--- src/rtl/gon_pkg.sv ---
// ----------------------------------------------------------------------------
// gon_pkg
//   Shared GON bus parameters used by every block that sits on the GON
//   X-bus. Blocks take their bus widths and default buffer depth from here
//   instead of redefining them locally.
// ----------------------------------------------------------------------------
package gon_pkg;

  // Width of a word on the GON value bus.
  localparam int GON_VALUE_LEN = 32;

  // Width of the multicast tag/ID field on the GON bus.
  localparam int GON_ID_LEN    = 4;

  // Default entry count of a PE input buffer (power of two, >= 2).
  localparam int GON_BUF_DEPTH = 4;

endpackage : gon_pkg

--- src/rtl/gon_fifo_mem.sv ---
// ----------------------------------------------------------------------------
// gon_fifo_mem
//   DEPTH x VALUE_LEN register array. It has one synchronous write port and
//   one combinational read port, so a word written at an edge can be read in
//   the following cycle with no added stage.
//
// Ports
//   clk        in   system clock
//   wr_en_i    in   write strobe
//   wr_addr_i  in   write address
//   wr_data_i  in   write data
//   rd_addr_i  in   read address
//   rd_data_o  out  data at rd_addr_i (combinational)
// ----------------------------------------------------------------------------
module gon_fifo_mem
  import gon_pkg::*;
#(
  parameter int VALUE_LEN = GON_VALUE_LEN,
  parameter int DEPTH     = GON_BUF_DEPTH,
  parameter int ADDR_W    = $clog2(DEPTH)
) (
  input  logic                 clk,
  input  logic                 wr_en_i,
  input  logic [ADDR_W-1:0]    wr_addr_i,
  input  logic [VALUE_LEN-1:0] wr_data_i,
  input  logic [ADDR_W-1:0]    rd_addr_i,
  output logic [VALUE_LEN-1:0] rd_data_o
);

  logic [VALUE_LEN-1:0] mem_q [DEPTH];

  // NOTE: the storage array has no reset. Stale entries are never visible,
  // because the pointers and count gate every read, and leaving the array
  // unreset keeps it a plain register file instead of DEPTH*VALUE_LEN
  // reset flops.
  always_ff @(posedge clk) begin
    if (wr_en_i) begin
      mem_q[wr_addr_i] <= wr_data_i;
    end
  end

  assign rd_data_o = mem_q[rd_addr_i];

endmodule : gon_fifo_mem

--- src/rtl/gon_pe_input_buffer.sv ---
// ----------------------------------------------------------------------------
// gon_pe_input_buffer
//   Receive-side FWFT buffer that sits behind a GON X-bus multicast
//   controller. There is one instance per PE input port. The controller
//   writes a word with gon_enable, and this block advertises free space back
//   with gon_ready. The PE pops the head word with a valid/ready handshake.
//   A write attempted while the buffer is full is dropped and sets a sticky
//   overflow flag.
//
// Ports
//   clk         in   system clock
//   rst         in   synchronous reset, active-low
//   flush       in   synchronous drain; clears pointers, count, overflow
//   gon_enable  in   write strobe from the controller
//   gon_value   in   write data from the controller
//   gon_ready   out  space available (registered state and rst only)
//   pe_valid    out  head entry valid
//   pe_ready    in   PE consumes the head entry
//   pe_data     out  head entry, 0 when empty
//   count       out  occupancy, 0..DEPTH
//   overflow    out  sticky: a write was attempted while full
// ----------------------------------------------------------------------------
module gon_pe_input_buffer
  import gon_pkg::*;
#(
  parameter int VALUE_LEN = GON_VALUE_LEN,
  parameter int DEPTH     = GON_BUF_DEPTH
) (
  input  logic                   clk,
  input  logic                   rst,
  input  logic                   flush,
  input  logic                   gon_enable,
  input  logic [VALUE_LEN-1:0]   gon_value,
  output logic                   gon_ready,
  output logic                   pe_valid,
  input  logic                   pe_ready,
  output logic [VALUE_LEN-1:0]   pe_data,
  output logic [$clog2(DEPTH):0] count,
  output logic                   overflow
);

  localparam int ADDR    = $clog2(DEPTH);
  localparam int CNT_LEN = ADDR + 1;

  logic [ADDR-1:0]      wr_ptr_q, wr_ptr_d;
  logic [ADDR-1:0]      rd_ptr_q, rd_ptr_d;
  logic [CNT_LEN-1:0]   count_q,  count_d;
  logic                 overflow_q, overflow_d;
  logic                 full;
  logic                 push;
  logic                 pop;
  logic [VALUE_LEN-1:0] rd_data;

  // Handshake terms come from registered state only. gon_ready has no path
  // from gon_enable or pe_ready.
  assign full      = (count_q == CNT_LEN'(DEPTH));
  assign gon_ready = rst & ~full;
  assign pe_valid  = (count_q != '0);
  assign push      = gon_enable & gon_ready;
  assign pop       = pe_valid & pe_ready;

  // NOTE: every signal driven in this block gets a default first. A path
  // that leaves a signal unassigned would otherwise infer a latch.
  always_comb begin
    wr_ptr_d   = wr_ptr_q;
    rd_ptr_d   = rd_ptr_q;
    count_d    = count_q;
    overflow_d = overflow_q;

    if (flush) begin
      // Flush wins over a same-cycle push or pop. The push is discarded
      // and cannot set overflow.
      wr_ptr_d   = '0;
      rd_ptr_d   = '0;
      count_d    = '0;
      overflow_d = 1'b0;
    end else begin
      if (push) wr_ptr_d = wr_ptr_q + ADDR'(1);
      if (pop)  rd_ptr_d = rd_ptr_q + ADDR'(1);
      case ({push, pop})
        2'b10:   count_d = count_q + CNT_LEN'(1);
        2'b01:   count_d = count_q - CNT_LEN'(1);
        default: count_d = count_q;
      endcase
      // A write attempted while full is dropped. A pop in the same cycle
      // still frees one slot.
      if (gon_enable && full) overflow_d = 1'b1;
    end
  end

  // NOTE: sequential state uses non-blocking assignments only. Every flop
  // then samples its pre-edge value, whatever order the blocks evaluate in.
  always_ff @(posedge clk) begin
    if (!rst) begin
      wr_ptr_q   <= '0;
      rd_ptr_q   <= '0;
      count_q    <= '0;
      overflow_q <= 1'b0;
    end else begin
      wr_ptr_q   <= wr_ptr_d;
      rd_ptr_q   <= rd_ptr_d;
      count_q    <= count_d;
      overflow_q <= overflow_d;
    end
  end

  gon_fifo_mem #(
    .VALUE_LEN (VALUE_LEN),
    .DEPTH     (DEPTH)
  ) u_mem (
    .clk       (clk),
    .wr_en_i   (push & ~flush),
    .wr_addr_i (wr_ptr_q),
    .wr_data_i (gon_value),
    .rd_addr_i (rd_ptr_q),
    .rd_data_o (rd_data)
  );

  assign pe_data  = pe_valid ? rd_data : '0;
  assign count    = count_q;
  assign overflow = overflow_q;

endmodule : gon_pe_input_buffer
--- config.mk ---
export PLATFORM = ihp-sg13g2
export DESIGN_NAME = gon_pe_input_buffer
export DESIGN_NICKNAME = d
export VERILOG_FILES = /design/src/rtl/gon_pkg.sv /design/src/rtl/gon_fifo_mem.sv /design/src/rtl/gon_pe_input_buffer.sv
export SDC_FILE = /design/constraint.sdc
export NUM_CORES = 1
export LEC_CHECK = 0
export ABC_AREA = 1
export ABC_CLOCK_PERIOD_IN_PS = 1100
export BUFFER_PORTS_ARGS = -buffer_cell sg13g2_buf_4
export CAP_MARGIN = 15
export CORE_MARGIN = 20
export CORE_UTILIZATION = 35
export CTS_BUF_LIST = sg13g2_buf_4
export CTS_CLUSTER_SIZE = 5
export DETAILED_ROUTE_END_ITERATION = 7
export GPL_TIMING_DRIVEN = 0
export PLACE_DENSITY_LB_ADDON = 0.12
export SKIP_CTS_REPAIR_TIMING = 1
export SLEW_MARGIN = 20
export SYNTH_ARGS = -nofsm -noshare
export SYNTH_HDL_FRONTEND = slang
export SYNTH_SLANG_ARGS = --single-unit
export TNS_END_PERCENT = 100
--- constraint.sdc ---
create_clock -name clk -period 1.1 [get_ports clk]
set_clock_uncertainty 0.05 [all_clocks]
set_input_delay 0.165 -clock clk [delete_from_list [all_inputs] [get_ports clk]]
set_output_delay 0.165 -clock clk [all_outputs]
set_load 0.01 [all_outputs]
--- ihp-sg13g2_excerpts/config.mk ---
# From ihp-sg13g2/config.mk (excerpt)
# The design's config.mk overrides what is set with ?=.
export DONT_USE_CELLS += \
sg13g2_lgcp_1 \
sg13g2_sighold \
sg13g2_slgcp_1 \
sg13g2_dfrbp_2
export CORE_MARGIN ?= 17.5
export PLACE_DENSITY ?= 0.65
export MIN_ROUTING_LAYER    ?= Metal2
export MAX_ROUTING_LAYER    ?= Metal5
--- ihp-sg13g2_excerpts/tech.lef ---
# From ihp-sg13g2/lef/sg13g2_tech.lef (excerpt)
LAYER Metal2
  TYPE ROUTING ;
  DIRECTION VERTICAL ;
  PITCH 0.48 ;
  WIDTH 0.20 ;
END Metal2
LAYER Metal3
  TYPE ROUTING ;
  DIRECTION HORIZONTAL ;
  PITCH 0.42 ;
  WIDTH 0.20 ;
END Metal3
LAYER Metal4
  TYPE ROUTING ;
  DIRECTION VERTICAL ;
  PITCH 0.48 ;
  WIDTH 0.20 ;
END Metal4
LAYER Metal5
  TYPE ROUTING ;
  DIRECTION HORIZONTAL ;
  PITCH 0.42 ;
  WIDTH 0.20 ;
END Metal5
# From ihp-sg13g2/lef/sg13g2_stdcell.lef (excerpt)
SITE CoreSite
  CLASS CORE ;
  SIZE 0.48 BY 3.78 ;
END CoreSite
--- ihp-sg13g2_excerpts/setRC.tcl ---
# From ihp-sg13g2/setRC.tcl (excerpt)
# kohm/um and pF/um, for estimates until the routed wires are extracted.
set_layer_rc -layer Metal2 -resistance 2.53519E-03 -capacitance 1.69121E-04
set_layer_rc -layer Metal3 -resistance 1.54329E-03 -capacitance 1.82832E-04
set_layer_rc -layer Metal4 -resistance 6.31424E-04 -capacitance 1.66454E-04
set_layer_rc -layer Metal5 -resistance 6.84051E-04 -capacitance 8.57431E-05
set_wire_rc -signal -resistance 2.07259E-03 -capacitance 1.73072E-04
set_wire_rc -clock -resistance 2.48603E-03 -capacitance 1.44812E-04
--- ihp-sg13g2_excerpts/cells.lib ---
/* An excerpt, not the whole library; the values are those that the flow read. It holds, for a
   selection of cell families, the type with the most total area after synthesis (run 1). It also
   covers part of the worst setup path after layout (run 1). Delay tables are given for some arcs of
   that path. Everything else is left out. */
/* ihp-sg13g2/lib/sg13g2_stdcell_typ_1p20V_25C.lib */
library (sg13g2_stdcell_typ_1p20V_25C) {
  delay_model : table_lookup;
  capacitive_load_unit (1,pf);
  leakage_power_unit : "1pW";
  time_unit : "1ns";
  voltage_unit : "1V";
  nom_temperature : 25;
  nom_voltage : 1.2;
  operating_conditions (sg13g2_stdcell_typ_1p20V_25C) {
    process : 1;
    temperature : 25;
    voltage : 1.2;
  }
  lu_table_template (TIMING_DELAY_7x7ds1) {
    variable_1 : input_net_transition;
    variable_2 : total_output_net_capacitance;
  }
  cell (sg13g2_a21oi_1) {
    area : 9.072;
    cell_leakage_power : 114.477;
    pin (Y) {
      direction : "output";
      function : "!((A1*A2)+B1)";
    }
    pin (A1) {
      direction : "input";
      capacitance : 0.00301392;
      rise_capacitance : 0.00298592;
      fall_capacitance : 0.00304192;
    }
    pin (A2) {
      direction : "input";
      capacitance : 0.00304949;
      rise_capacitance : 0.00309582;
      fall_capacitance : 0.00300316;
    }
    pin (B1) {
      direction : "input";
      capacitance : 0.00287829;
      rise_capacitance : 0.0029488;
      fall_capacitance : 0.00280779;
    }
  }
  cell (sg13g2_buf_8) {
    area : 23.5872;
    cell_leakage_power : 692.69;
    pin (X) {
      direction : "output";
      function : "A";
      timing () {
        related_pin : "A";
        timing_sense : positive_unate;
        timing_type : combinational;
        cell_rise (TIMING_DELAY_7x7ds1) {
          index_1 ("0.0186, 0.0966, 0.174, 0.3294, 0.6408, 1.263, 2.5074");
          index_2 ("0.001, 0.1872, 0.312, 0.5184, 0.864, 1.44, 2.4");
          values ( \
            "0.0558704, 0.128711, 0.172578, 0.244419, 0.365035, 0.565099, 0.898737", \
            "0.0936785, 0.167695, 0.211413, 0.283443, 0.403843, 0.604508, 0.938082", \
            "0.118276, 0.194256, 0.23788, 0.309986, 0.430223, 0.630608, 0.964049", \
            "0.153844, 0.234287, 0.277558, 0.348997, 0.468887, 0.668695, 1.00243", \
            "0.202884, 0.292883, 0.335451, 0.406911, 0.526009, 0.725633, 1.05896", \
            "0.269509, 0.377137, 0.419155, 0.489546, 0.608051, 0.806617, 1.13888", \
            "0.359444, 0.487487, 0.536873, 0.606497, 0.725066, 0.923544, 1.25452" \
          );
        }
      }
    }
    pin (A) {
      direction : "input";
      capacitance : 0.00856578;
      rise_capacitance : 0.00870885;
      fall_capacitance : 0.00842272;
    }
  }
  cell (sg13g2_dfrbpq_1) {
    area : 48.9888;
    cell_leakage_power : 510.516;
    pin (Q) {
      direction : "output";
      function : "IQ";
    }
    pin (CLK) {
      direction : "input";
      capacitance : 0.00276968;
      rise_capacitance : 0.00296935;
      fall_capacitance : 0.00253673;
    }
    pin (D) {
      direction : "input";
      capacitance : 0.00141962;
      rise_capacitance : 0.00140953;
      fall_capacitance : 0.00142972;
    }
    pin (RESET_B) {
      direction : "input";
      capacitance : 0.00508666;
      rise_capacitance : 0.00509659;
      fall_capacitance : 0.00507838;
    }
    ff (IQ,IQN) {
      clear : "RESET_B'";
      clocked_on : "CLK";
      next_state : "D";
    }
  }
  cell (sg13g2_inv_8) {
    area : 18.144;
    pin (Y) {
      direction : "output";
      function : "!(A)";
      timing () {
        related_pin : "A";
        timing_sense : negative_unate;
        timing_type : combinational;
        cell_fall (TIMING_DELAY_7x7ds1) {
          index_1 ("0.0186, 0.0966, 0.174, 0.3294, 0.6408, 1.263, 2.5074");
          index_2 ("0.001, 0.1872, 0.312, 0.5184, 0.864, 1.44, 2.4");
          values ( \
            "0.0159371, 0.0723144, 0.107146, 0.164706, 0.26106, 0.421597, 0.689141", \
            "0.0310848, 0.117886, 0.155919, 0.214725, 0.311194, 0.471667, 0.73927", \
            "0.0387197, 0.151832, 0.196554, 0.260868, 0.359994, 0.520693, 0.788143", \
            "0.0482215, 0.202612, 0.260273, 0.338249, 0.449549, 0.617043, 0.885419", \
            "0.0610033, 0.277622, 0.355669, 0.458757, 0.597622, 0.791836, 1.07819", \
            "0.0778976, 0.381385, 0.493128, 0.634615, 0.822966, 1.07065, 1.41234", \
            "0.0993741, 0.516814, 0.678424, 0.88408, 1.14375, 1.48657, 1.93235" \
          );
        }
      }
    }
    pin (A) {
      direction : "input";
      capacitance : 0.0224507;
      rise_capacitance : 0.0228521;
      fall_capacitance : 0.0220493;
    }
  }
  cell (sg13g2_nand2_1) {
    area : 7.2576;
    cell_leakage_power : 81.2456;
    pin (Y) {
      direction : "output";
      function : "!(A*B)";
    }
    pin (A) {
      direction : "input";
      capacitance : 0.00288593;
      rise_capacitance : 0.00292764;
      fall_capacitance : 0.00284422;
    }
    pin (B) {
      direction : "input";
      capacitance : 0.00297812;
      rise_capacitance : 0.00309603;
      fall_capacitance : 0.0028602;
    }
  }
  cell (sg13g2_nand3_1) {
    area : 9.072;
    pin (Y) {
      direction : "output";
      function : "!(A*B*C)";
      timing () {
        related_pin : "A";
        timing_sense : negative_unate;
        timing_type : combinational;
        cell_fall (TIMING_DELAY_7x7ds1) {
          index_1 ("0.0186, 0.0966, 0.174, 0.3294, 0.6408, 1.263, 2.5074");
          index_2 ("0.001, 0.0234, 0.039, 0.0648, 0.108, 0.18, 0.3");
          values ( \
            "0.0439296, 0.180243, 0.273306, 0.426913, 0.684112, 1.11264, 1.82685", \
            "0.0694206, 0.217081, 0.310674, 0.464647, 0.722055, 1.15111, 1.86538", \
            "0.0856332, 0.252329, 0.347774, 0.502035, 0.759518, 1.18809, 1.90242", \
            "0.108146, 0.311207, 0.416124, 0.575859, 0.834069, 1.2623, 1.97746", \
            "0.140848, 0.401689, 0.527262, 0.708536, 0.98259, 1.41476, 2.12781", \
            "0.187646, 0.531913, 0.692326, 0.915855, 1.23504, 1.70455, 2.43509", \
            "0.254861, 0.712685, 0.926169, 1.21319, 1.61689, 2.17871, 2.99382" \
          );
        }
      }
    }
    pin (A) {
      direction : "input";
      capacitance : 0.00287977;
      rise_capacitance : 0.00291574;
      fall_capacitance : 0.0028438;
    }
    pin (B) {
      direction : "input";
      capacitance : 0.00300949;
      rise_capacitance : 0.00311491;
      fall_capacitance : 0.00290407;
    }
    pin (C) {
      direction : "input";
      capacitance : 0.00297917;
      rise_capacitance : 0.00310025;
      fall_capacitance : 0.00285809;
    }
  }
  cell (sg13g2_o21ai_1) {
    area : 9.072;
    cell_leakage_power : 126.64;
    pin (Y) {
      direction : "output";
      function : "!((A1+A2)*B1)";
    }
    pin (A1) {
      direction : "input";
      capacitance : 0.00337155;
      rise_capacitance : 0.00346418;
      fall_capacitance : 0.00327892;
    }
    pin (A2) {
      direction : "input";
      capacitance : 0.0033406;
      rise_capacitance : 0.00352754;
      fall_capacitance : 0.00315366;
    }
    pin (B1) {
      direction : "input";
      capacitance : 0.00320963;
      rise_capacitance : 0.00329962;
      fall_capacitance : 0.00311964;
    }
  }
}
* Use of the excerpt's cells after synthesis (run 1)
Cells by type:
- dfrbpq_1 | number 138, area of all instances 6760.5 µm²
- o21ai_1 | number 162, area of all instances 1469.7 µm²
- nand2_1 | number 134, area of all instances 972.5 µm²
- a21oi_1 | number 67, area of all instances 607.8 µm²
- buf_8 | number 24, area of all instances 566.1 µm²
- nand3_1 | number 40, area of all instances 362.9 µm²
- types not in the excerpt (14) | number 199, area of all instances 1669.2 µm²
- all cells | number 764, area of all instances 12408.7 µm²

* Slew, load and delay along the final worst setup path (run 1)
Loads are pin plus wire capacitance. Wire resistance can move a delay away from a plain table lookup.
Launch: path type flip-flop to output port, clock arrival at the launching flip-flop 0.3886 ns
Arcs:
- dfrbpq_1 | arc CLK->Q, edge in and out rise->rise, wire delay to the input 0.0000 ns, input slew 0.0381 ns, fanout 1, load 0.0091 pF, cell delay 0.1894 ns, arrival at the output 0.5781 ns
- buf_8 | arc A->X, edge in and out rise->rise, wire delay to the input 0.0000 ns, input slew 0.0468 ns, fanout 6, load 0.0581 pF, cell delay 0.0912 ns, arrival at the output 0.6693 ns
- inv_8 | arc A->Y, edge in and out rise->fall, wire delay to the input 0.0020 ns, input slew 0.0418 ns, fanout 6, load 0.0369 pF, cell delay 0.0329 ns, arrival at the output 0.7043 ns
- buf_1 | arc A->X, edge in and out fall->fall, wire delay to the input 0.0002 ns, input slew 0.0233 ns, fanout 3, load 0.0407 pF, cell delay 0.1478 ns, arrival at the output 0.8522 ns
- buf_8 | arc A->X, edge in and out fall->fall, wire delay to the input 0.0007 ns, input slew 0.1308 ns, fanout 8, load 0.0635 pF, cell delay 0.1330 ns, arrival at the output 0.9860 ns
- nand2b_1 | arc B->Y, edge in and out fall->rise, wire delay to the input 0.0006 ns, input slew 0.0414 ns, fanout 1, load 0.0091 pF, cell delay 0.0589 ns, arrival at the output 1.0455 ns
- nand3_1 | arc A->Y, edge in and out rise->fall, wire delay to the input 0.0001 ns, input slew 0.0531 ns, fanout 1, load 0.0066 pF, cell delay 0.0905 ns, arrival at the output 1.1361 ns
- a21oi_2 | arc A2->Y, edge in and out fall->rise, wire delay to the input 0.0001 ns, input slew 0.0803 ns, fanout 1, load 0.0120 pF, cell delay 0.1062 ns, arrival at the output 1.2424 ns
- buf_4 | arc A->X, edge in and out rise->rise, wire delay to the input 0.0003 ns, input slew 0.0794 ns, fanout 1, load 0.0132 pF, cell delay 0.1134 ns, arrival at the output 1.3561 ns
End of the path: data arrival time 1.3563 ns, data required time 0.8850 ns, path slack -0.4713 ns

==> flow_summary.ini, run 1 <==
[layout]
post_route_cells_drive_above_1_share_pct = 27.71
fin_nets = 1191
postLayoutCellArea_mm2 = 0.01923
antennaDiodeCount = 0
flow.area_growth_from_synthesis_pct = 54.95

[power_and_ir_drop]
power_density_mw_per_mm2 = 610.1
leakagePower_nw = 1135
p_total_w = 0.01173
ir_drop_mv = 13.93

[detailed_routing]
avgRoutedWirePerCell_um = 26.51
detailroute.via_count = 6144
drt.antenna.violating_nets = 0
vias_per_cell = 5.287
initialDrtViolationCount = 247
drc = 0
detail_route.first_pass.iterations = 4
routed_wirelength_um = 30810

[floorplanning]
dieHeight_um = 228.3
core_area_mm2 = 0.03476
floorplan.io_pins = 75
cell_rows = 49
floorplan.tapcells = 0
initial_core_util_pct = 35.70
dieArea_mm2 = 0.05212
floorplan.die.width_um = 228.3

[sta]
worst_slack_ns = -0.4713
period_minus_slack_ns = 1.571
max-slew-margin-rel_pct = 92.92
drv_slew = 0
fmaxAchievable_ghz = 0.6364
grt_setup_unrepaired = true
timing.final.crit_share_pct = 142.8
number_of_max_fanout_violations_in_the_final_report = 1
worstMarginPinSlew_ns = 0.1776
finalSetupViolCount = 163
final_hold_viol_count = 0

[synth]
synth_top_cell_area_share_pct = 54.48
synth_seq_cells = 138
post_synth_inst_count = 764
syn-cell-area_mm2 = 0.01241
yosys_warnings = 1
ys_top_cells_by_area = sg13g2_dfrbpq_1 (54%), sg13g2_o21ai_1 (12%), sg13g2_nand2_1 (7.8%), sg13g2_a21oi_1 (4.9%), sg13g2_nand2b_1 (4.7%)
syn-mean-instance-area_um2 = 16.24
synth_seq_area_share_pct = 54.48
yosysUniqueCellTypes = 20
synth_top_cell_by_area = sg13g2_dfrbpq_1

[status]
run_status = complete, but fails checks
violated_checks = fanout limit, setup timing

[critical_path]
critical_path.max_fanout = 8
reg2reg_depth = 13
rrSetupSlack_ns = -0.39
crit_required_ns = 0.88
reg2reg_to = u_mem.mem_q[2][13]$_DFFE_PP_
worstSetupPathType = flop to output pin
critPathCaptureType = output pin
rr_startpoint = count[1]$_SDFFE_PP0P_
worst_setup_path_start_kind = flop
timing.critical_path.arrival_ns = 1.36

[worst_hold_path]
worstHoldPathCells = 5
hold_path_end = wr_ptr_q[0]$_SDFFE_PP0P_
holdCritPathClass = input pin to flop
hold_path.startpoint = gon_enable

[clock_network]
cts_buffers = 49
cts_tree = built
clkSinkCount = 138
worst_skew_pair.late_latency_ns = 0.39
cts_root_buf = sg13g2_buf_4
htree_depth = 5
clk_path_buf_depth = 3
clk_transition_reported_paths_ns = 0.04

[placed_design]
area_after_dpl_mm2 = 0.01485
io_buffers = 74
globalplace.congestion = 0.4913
worst_slack_at_placement_ns = -0.7709
dp_hpwl_um = 21450

[global_route]
antenna_found_initial = 0
grt.overflow.total = 0
gr-usage-all-layers_pct = 7.510
grt_max_degree = 17
first_global_vias = 6197
grt_pass1_wl_um = 43150

[run]
timing.max_cap.violations = 0
## routing by layer
metal,global-route usage (%),routed length [µm],vias to the layer above
Metal2,17.85,16560,2749
Metal5,0,50,-
Metal3,12.72,13260,137
Metal1,-,-,3252
Metal4,0,937,6
## worst max path at each step
stage,startpoint,endpoint,depth (start not counted)
finish,flop,pe_data[11],8
global route,flop,pe_data[30],9
CTS,flop,pe_data[11],9
detailed placement,count[0]$_SDFFE_PP0P_,u_mem.mem_q[0][19]$_DFFE_PP_,12
global placement,flop,pe_data[16],8
floorplan,count[0]$_SDFFE_PP0P_,u_mem.mem_q[0][11]$_DFFE_PP_,10
## through the flow
step / instances / hold slack (ns) / util (%) / TNS (ns)
floorplan: 901 / 0.2140 / - / 0
global route: 1162 / 0.06006 / 55.31 / -73.87
detailed placement: 1026 / 0.2279 / 42.72 / -93.40
global placement: 975 / 0.2250 / 41.66 / -14.47
CTS: 1085 / -0.1038 / 44.92 / -109.34
finish: 1162 / 0.06303 / 55.31 / -53.77
## report_power, final
group | internal (W) | switching, W | total (W)
clock | 0.00165 | 0.00138 | 0.00304
sequential | 0.00733 | 0.000142 | 0.00747
combinational | 0.000686 | 0.000535 | 0.00122
total | 0.00967 | 0.00206 | 0.0117
## placed cells by master (no fill, tap or decap), types with 6 or more instances in the layout
cell and n:
sg13g2_a21oi_1 47, sg13g2_a21oi_2 20, sg13g2_buf_1 29, sg13g2_buf_16 63
sg13g2_buf_2 10, sg13g2_buf_4 135, sg13g2_buf_8 30, sg13g2_dfrbpq_1 135
sg13g2_dlygate4sd3_1 36, sg13g2_inv_1 83, sg13g2_nand2_1 93, sg13g2_nand2_2 52
sg13g2_nand2b_1 64, sg13g2_nand3_1 40, sg13g2_nor2_1 6, sg13g2_o21ai_1 162
sg13g2_tiehi 138
## synth_stat cells (all sizes together)
library cell	instances
a21oi	67
buf	52
dfrbpq	138
inv	77
nand2	145
nand2b	64
nand3	40
nor2	8
nor2b	4
nor3	5
o21ai	162
tiehi	1
xnor2	1
## cell families after synthesis
kind of cell / count (synthesis) / synth area share, %
buffers and inverters: 129 / 10.95
XOR/XNOR: 1 / 0.1170
AND/OR/NAND/NOR: 266 / 17.65
AO/OA/AOI/OAI: 229 / 16.74
flip-flops: 138 / 54.48
other: 1 / 0.05849
## critical path, cell delays in order (launching register included)
cell and delay (ns):
sg13g2_dfrbpq_1 0.19, sg13g2_buf_8 0.09, sg13g2_inv_8 0.03, sg13g2_buf_1 0.15, sg13g2_buf_8 0.13, sg13g2_nand2b_1 0.06, sg13g2_nand3_1 0.09, sg13g2_a21oi_2 0.11
sg13g2_buf_4 0.11
## sequential cells by signal, summed over array words and instances (netlist names), named ones only
name and count:
wr_ptr_q 2, overflow 1, u_mem.mem_q 128, count 3, rd_ptr_q 2
## final cells by class
cell class                 count  area, µm²
buffer                        51       1441
sequential                   138       6766
multi-input combinational    496       4551
clock buffer                  49      711.2
timing repair buffer         203       4262
tie                          138       1002
inverter                      77      440.9
fill                        1892      15530
clock inverter                10      54.43
Power figures use the tool's default switching activity.
==> inputs of run 2 (changes only) <==
--- a/config.mk
+++ b/config.mk
@@ -16,7 +16,7 @@
 export DETAILED_ROUTE_END_ITERATION = 7
 export GPL_TIMING_DRIVEN = 0
 export PLACE_DENSITY_LB_ADDON = 0.12
-export SKIP_CTS_REPAIR_TIMING = 1
+export RECOVER_POWER = 100
 export SLEW_MARGIN = 20
 export SYNTH_ARGS = -nofsm -noshare
 export SYNTH_HDL_FRONTEND = slang
==> run 2 against run 1 <==
  * The run still ends with fanout limit, setup timing unresolved
  * Design area up 1.6%
  * First-iteration DRC count up 21%
  * Hold slack better by 0.033 ns
  * Non-clock buffer count rose by 3
  * Maximum frequency down 0.60%
  * Combinational power rose by 3%
  * Setup slack worse by 0.0095 ns
  * Clock-buffer cell count unchanged
  * Sequential power about the same
  * Utilization is 0.88 points higher
  * Largest cell class unchanged
==> flow_summary.ini, run 2 (synthesized netlist as in run 1, its figures left out) <==
[status]
run_status = complete, but fails checks
violated_checks = fanout limit, setup timing

[layout]
layout.area.seq_mm2 = 0.006766
fin_nets = 1194
multi_input_comb_area_mm2 = 0.004612
layout.filler_cells = 1882
flow.area_growth_from_synthesis_pct = 57.41
final_common_cell = sg13g2_o21ai_1
postLayoutCellArea_mm2 = 0.01953
layout.cells.most_common_list = sg13g2_o21ai_1 (162), sg13g2_tiehi (138), sg13g2_dfrbpq_1 (135), sg13g2_buf_4 (122), sg13g2_inv_1 (83)
largest-register = u_mem.mem_q
antennaDiodeCount = 0
post_route_cells_drive_above_1_share_pct = 28.93
largest_reg_flops = 128

[power_and_ir_drop]
ir_drop_mv = 8.659
power_density_mw_per_mm2 = 603.2
leakagePower_nw = 1121
p_total_w = 0.01178

[global_route]
first_global_vias = 6447
grt_max_degree = 17
gr-usage-all-layers_pct = 7.896
grt_pass1_wl_um = 45580
antenna_found_initial = 0
grt.overflow.total = 0

[critical_path]
cp_peak_stage_delay_ns = 0.19
crit_required_ns = 0.88
critical_path.max_fanout = 8
cp_top_family = buffers and inverters
worst_path_most_repeated_cell = sg13g2_buf_16
worst_setup_path_start_kind = flop
crit_slowest_cell = sg13g2_dfrbpq_1
cp_cell_sequence = buf_8, inv_8, buf_16, buf_16, buf_16, buf_16, o21ai_1, a21oi_2, buf_8
timing.critical_path.arrival_ns = 1.37
critical_path_buffer_and_inverter_count = 7
critPathCaptureType = output pin
worstSetupPathType = flop to output pin

[clock_network]
htree_depth = 5
clk_transition_reported_paths_ns = 0.04
cts_buffers = 49
cts_tree = built
worst_skew_pair.late_latency_ns = 0.40
cts_root_buf = sg13g2_buf_4
clkSinkCount = 138
clk_path_buf_depth = 3

[detailed_routing]
avgRoutedWirePerCell_um = 26.98
detail_route.first_pass.iterations = 4
initialDrtViolationCount = 299
drt.antenna.violating_nets = 0
detailroute.via_count = 6206
drc = 0
vias_per_cell = 5.327
routed_wirelength_um = 31430

[sta]
final_hold_viol_count = 0
period_minus_slack_ns = 1.581
fmaxAchievable_ghz = 0.6326
number_of_max_fanout_violations_in_the_final_report = 1
timing.final.crit_share_pct = 143.7
grt_setup_unrepaired = true
max-slew-margin-rel_pct = 93.05
fin_setup_tns_ns = -46.65
hold-worst-slack_ns = 0.09649
finalSetupViolCount = 164
drv_slew = 0
worstMarginPinSlew_ns = 0.1742
worst_slack_ns = -0.4807

[floorplanning]
cell_rows = 49
initial_core_util_pct = 35.70
dieArea_mm2 = 0.05212
floorplan.tapcells = 0
core_area_mm2 = 0.03476
floorplan.die.width_um = 228.3
dieHeight_um = 228.3
floorplan.io_pins = 75

[worst_hold_path]
holdCritPathClass = input pin to flop

[placed_design]
dp_hpwl_um = 21450
area_after_dpl_mm2 = 0.01485
io_buffers = 74
globalplace.congestion = 0.4913

[run]
timing.max_cap.violations = 0
-- run 2: area by class of cell --
type	count	area share, %
clock buffer	49	3.641
timing repair buffer	208	22.44
clock inverter	10	0.2787
multi-input combinational	496	23.61
tie	138	5.128
sequential	138	34.64
inverter	77	2.257
buffer	49	7.998
-- run 2: metal layers --
layer	global-route usage, %	routed length (µm)
Metal4	0.03393	1010
Metal2	19.27	16790
Metal3	12.95	13630
Metal5	0	0
-- run 2: stage by stage --
step	std cells	setup slack (ns)	utilization (%)
2_1_floorplan	901	0.01684	-
3_3_place_gp	975	-0.2547	41.66
3_5_place_dp	1026	-0.7709	42.72
4_1_cts	1148	-0.4885	53.29
5_1_grt	1165	-0.6146	56.19
6_report	1165	-0.4807	56.19
-- run 2: repair_timing --
action / 4_1_cts / 5_1_grt
hold buffers: 37 / 0
resized for setup: 260 / 104
endpoints found under the setup margin: 162 / 171
setup buffers: 26 / 21
endpoints found under the hold margin: 132 / 0
pin swaps: 40 / 35
-- run 2: worst register-to-register path: stages (launching register included) --
cell and delay (ns):
sg13g2_dfrbpq_2 0.20, sg13g2_nor2_2 0.04, sg13g2_buf_1 0.09, sg13g2_nand2_2 0.04
sg13g2_nand3_1 0.09, sg13g2_buf_4 0.11, sg13g2_nor3_2 0.09, sg13g2_buf_1 0.10
sg13g2_nand2_2 0.09, sg13g2_buf_16 0.12, sg13g2_buf_16 0.08, sg13g2_buf_16 0.07
sg13g2_o21ai_1 0.09
-- run 2: worst paths after layout --
path,from,end,slack (ns),cells after the start
hold / removal,rst,count[1]$_SDFFE_PP0P_,0.1,4
setup reg to reg,count[0]$_SDFFE_PP0P_,u_mem.mem_q[1][17]$_DFFE_PP_,-0.30,12
setup / recovery,flop,pe_data[19],-0.48,9
hold reg to reg,u_mem.mem_q[1][20]$_DFFE_PP_,u_mem.mem_q[1][20]$_DFFE_PP_,0.24,2
-- run 2: report_power, final --
| group | switching [W] | internal [W] | total, W |
|---|---|---|---|
| registers | 0.000148 | 0.00733 | 0.00748 |
| clock network | 0.00139 | 0.00165 | 0.00305 |
| logic | 0.000545 | 0.000712 | 0.00126 |
==> inputs of run 3 (changes only) <==
--- a/config.mk
+++ b/config.mk
@@ -9,7 +9,7 @@
 export ABC_CLOCK_PERIOD_IN_PS = 1100
 export BUFFER_PORTS_ARGS = -buffer_cell sg13g2_buf_4
 export CAP_MARGIN = 15
-export CORE_MARGIN = 20
+export CORE_MARGIN = 24
 export CORE_UTILIZATION = 35
 export CTS_BUF_LIST = sg13g2_buf_4
 export CTS_CLUSTER_SIZE = 5
@@ -17,6 +17,7 @@
 export GPL_TIMING_DRIVEN = 0
 export PLACE_DENSITY_LB_ADDON = 0.12
 export RECOVER_POWER = 100
+export SKIP_CTS_REPAIR_TIMING = 1
 export SLEW_MARGIN = 20
 export SYNTH_ARGS = -nofsm -noshare
 export SYNTH_HDL_FRONTEND = slang
==> run 3 against run 2 <==
  * Hold slack got worse by 0.019 ns
  * Global-route usage decreased by 0.96 points
  * Sequential share of layout area decreased by 0.18 points
  * Critical path depth increased by 1
  * Critical endpoint is now pe_data[22]
  * Setup slack improved by 0.015 ns
  * Non-clock buffer count increased by 5
  * The run still ends with fanout limit, setup timing unresolved
  * Wire length decreased by 1.1%
  * Clock power about the same
  * Utilization increased by 0.14 points
  * Power decreased by 0.25%
  * Clock-buffer cell count unchanged
==> flow_summary.ini, run 3 (synthesized netlist as in run 1, its figures left out) <==
[detailed_routing]
drc = 0
vias_per_cell = 5.297
metal4_wirelength_um = 923
drt.antenna.violating_nets = 0
detail_route.first_pass.iterations = 4
route.metal3.wl_um = 13670
routed_wirelength_um = 31070
detailroute.via_count = 6197
initialDrtViolationCount = 255
avgRoutedWirePerCell_um = 26.56
drt-metal2-wl_um = 16480

[floorplanning]
floorplan.io_pins = 75
floorplan.tapcells = 0
initial_core_util_pct = 35.60
dieHeight_um = 236.3
dieArea_mm2 = 0.05583
cell_rows = 49
core_area_mm2 = 0.03485
floorplan.die.width_um = 236.3

[placed_design]
dp_hpwl_um = 21670
area_after_dpl_mm2 = 0.01485
globalplace.congestion = 0.4716
io_buffers = 74
worst_slack_at_placement_ns = -0.7554

[clock_network]
cts_buffers = 49
clkSinkCount = 138
htree_depth = 5
clk_path_buf_depth = 3
worst_skew_pair.late_latency_ns = 0.39
cts_tree = built
cts_root_buf = sg13g2_buf_4
clk_transition_reported_paths_ns = 0.05

[power_and_ir_drop]
leakagePower_nw = 1128
ir_drop_mv = 5.836
power_density_mw_per_mm2 = 598.7

[sta]
period_minus_slack_ns = 1.566
number_of_max_fanout_violations_in_the_final_report = 1
fmaxAchievable_ghz = 0.6385
max-slew-margin-rel_pct = 92.29
timing.final.crit_share_pct = 142.4
final_hold_viol_count = 0
worstMarginPinSlew_ns = 0.1932
finalSetupViolCount = 162
drv_slew = 0
worst_slack_ns = -0.4661
grt_setup_unrepaired = true

[layout]
largest_reg_flops = 128
final_common_cell = sg13g2_o21ai_1
antennaDiodeCount = 0
post_route_cells_drive_above_1_share_pct = 29.32
layout.cells.most_common_list = sg13g2_o21ai_1 (162), sg13g2_tiehi (138), sg13g2_dfrbpq_1 (136), sg13g2_buf_4 (132), sg13g2_nand2_1 (85)
flow.area_growth_from_synthesis_pct = 58.20
fin_nets = 1199
largest-register = u_mem.mem_q
postLayoutCellArea_mm2 = 0.01963
layout.filler_cells = 1865

[critical_path]
worst_setup_path_start_kind = flop
crit_required_ns = 0.88
crit_slowest_cell = sg13g2_dfrbpq_2
critPathCaptureType = output pin
cp_cell_sequence = buf_8, inv_8, buf_16, buf_16, buf_16, buf_16, nand2b_1, nand3_1, a21oi_2, buf_8
worst_path_most_repeated_cell = sg13g2_buf_16
cp_peak_stage_delay_ns = 0.19
worstSetupPathType = flop to output pin
timing.critical_path.arrival_ns = 1.35
critical_path.max_fanout = 8

[status]
violated_checks = fanout limit, setup timing
run_status = complete, but fails checks

[global_route]
grt_pass1_wl_um = 42760
grt_max_degree = 17
grt.overflow.total = 0
first_global_vias = 5973
antenna_found_initial = 0
gr-usage-all-layers_pct = 6.935

[run]
timing.max_cap.violations = 0

[worst_hold_path]
holdCritPathClass = input pin to flop
run 3: where the power goes:
group | total [W] | switching [W] | internal (W)
logic | 0.00124 | 0.000536 | 0.000703
clock network | 0.00303 | 0.00138 | 0.00165
registers | 0.00748 | 0.000149 | 0.00733
total | 0.0118 | 0.00207 | 0.00968
run 3: routing by layer:
layer	vias to the layer above	track usage [%]	part of all wire [%]
Metal1	3274	-	-
Metal2	2788	16.44	53
Metal3	135	11.64	44
Metal4	0	0.1493	3.0
Metal5	-	0	0
run 3: path summary, 6_finish.rpt:
kind,cells after the start,from,slack (ns),endpoint
worst max-delay path,10,flop,-0.47,pe_data[22]
worst min-delay path,6,rst,0.08,wr_ptr_q[0]$_SDFFE_PP0P_
worst max register to register,13,count[1]$_SDFFE_PP0P_,-0.40,u_mem.mem_q[1][31]$_DFFE_PP_
worst min register to register,2,u_mem.mem_q[1][18]$_DFFE_PP_,0.24,u_mem.mem_q[1][18]$_DFFE_PP_
run 3: worst max-delay path: cells and delay by family, from the launching register on:
| family | cells | cell delay [ns] |
|---|---|---|
| AOI/OAI and AO/OA | 1 | 0.11 |
| buffers and inverters | 7 | 0.50 |
| DFF | 1 | 0.19 |
| and+or+nand+nor | 2 | 0.16 |
run 3: layout make-up:
| cell class | count | area, µm² | share of cell area (%) |
|---|---|---|---|
| Clock buffer | 49 | 711.2 | 3.623 |
| Tie cell | 138 | 1002 | 5.102 |
| Clock inverter | 10 | 54.43 | 0.2773 |
| Sequential cell | 138 | 6764 | 34.46 |
| Timing Repair Buffer | 216 | 4759 | 24.24 |
| Buffer | 46 | 1301 | 6.627 |
| Inverter | 77 | 442.7 | 2.255 |
| Multi-Input combinational cell | 496 | 4596 | 23.41 |
run 3: per-stage QoR:
step / util (%) / instances / setup TNS [ns] / total power [W] / hold slack, ns
after CTS: 44.81 / 1085 / -107.56 / 0.01146 / -0.1105
after detailed placement: 42.61 / 1026 / -90.14 / 0.008452 / 0.2279
after floorplan: - / 901 / 0 / 0.008112 / 0.2140
after global placement: 41.55 / 975 / -13.05 / 0.008413 / 0.2249
final: 56.33 / 1170 / -52.71 / 0.01175 / 0.07763
after global routing: 56.33 / 1170 / -72.08 / 0.01222 / 0.05901
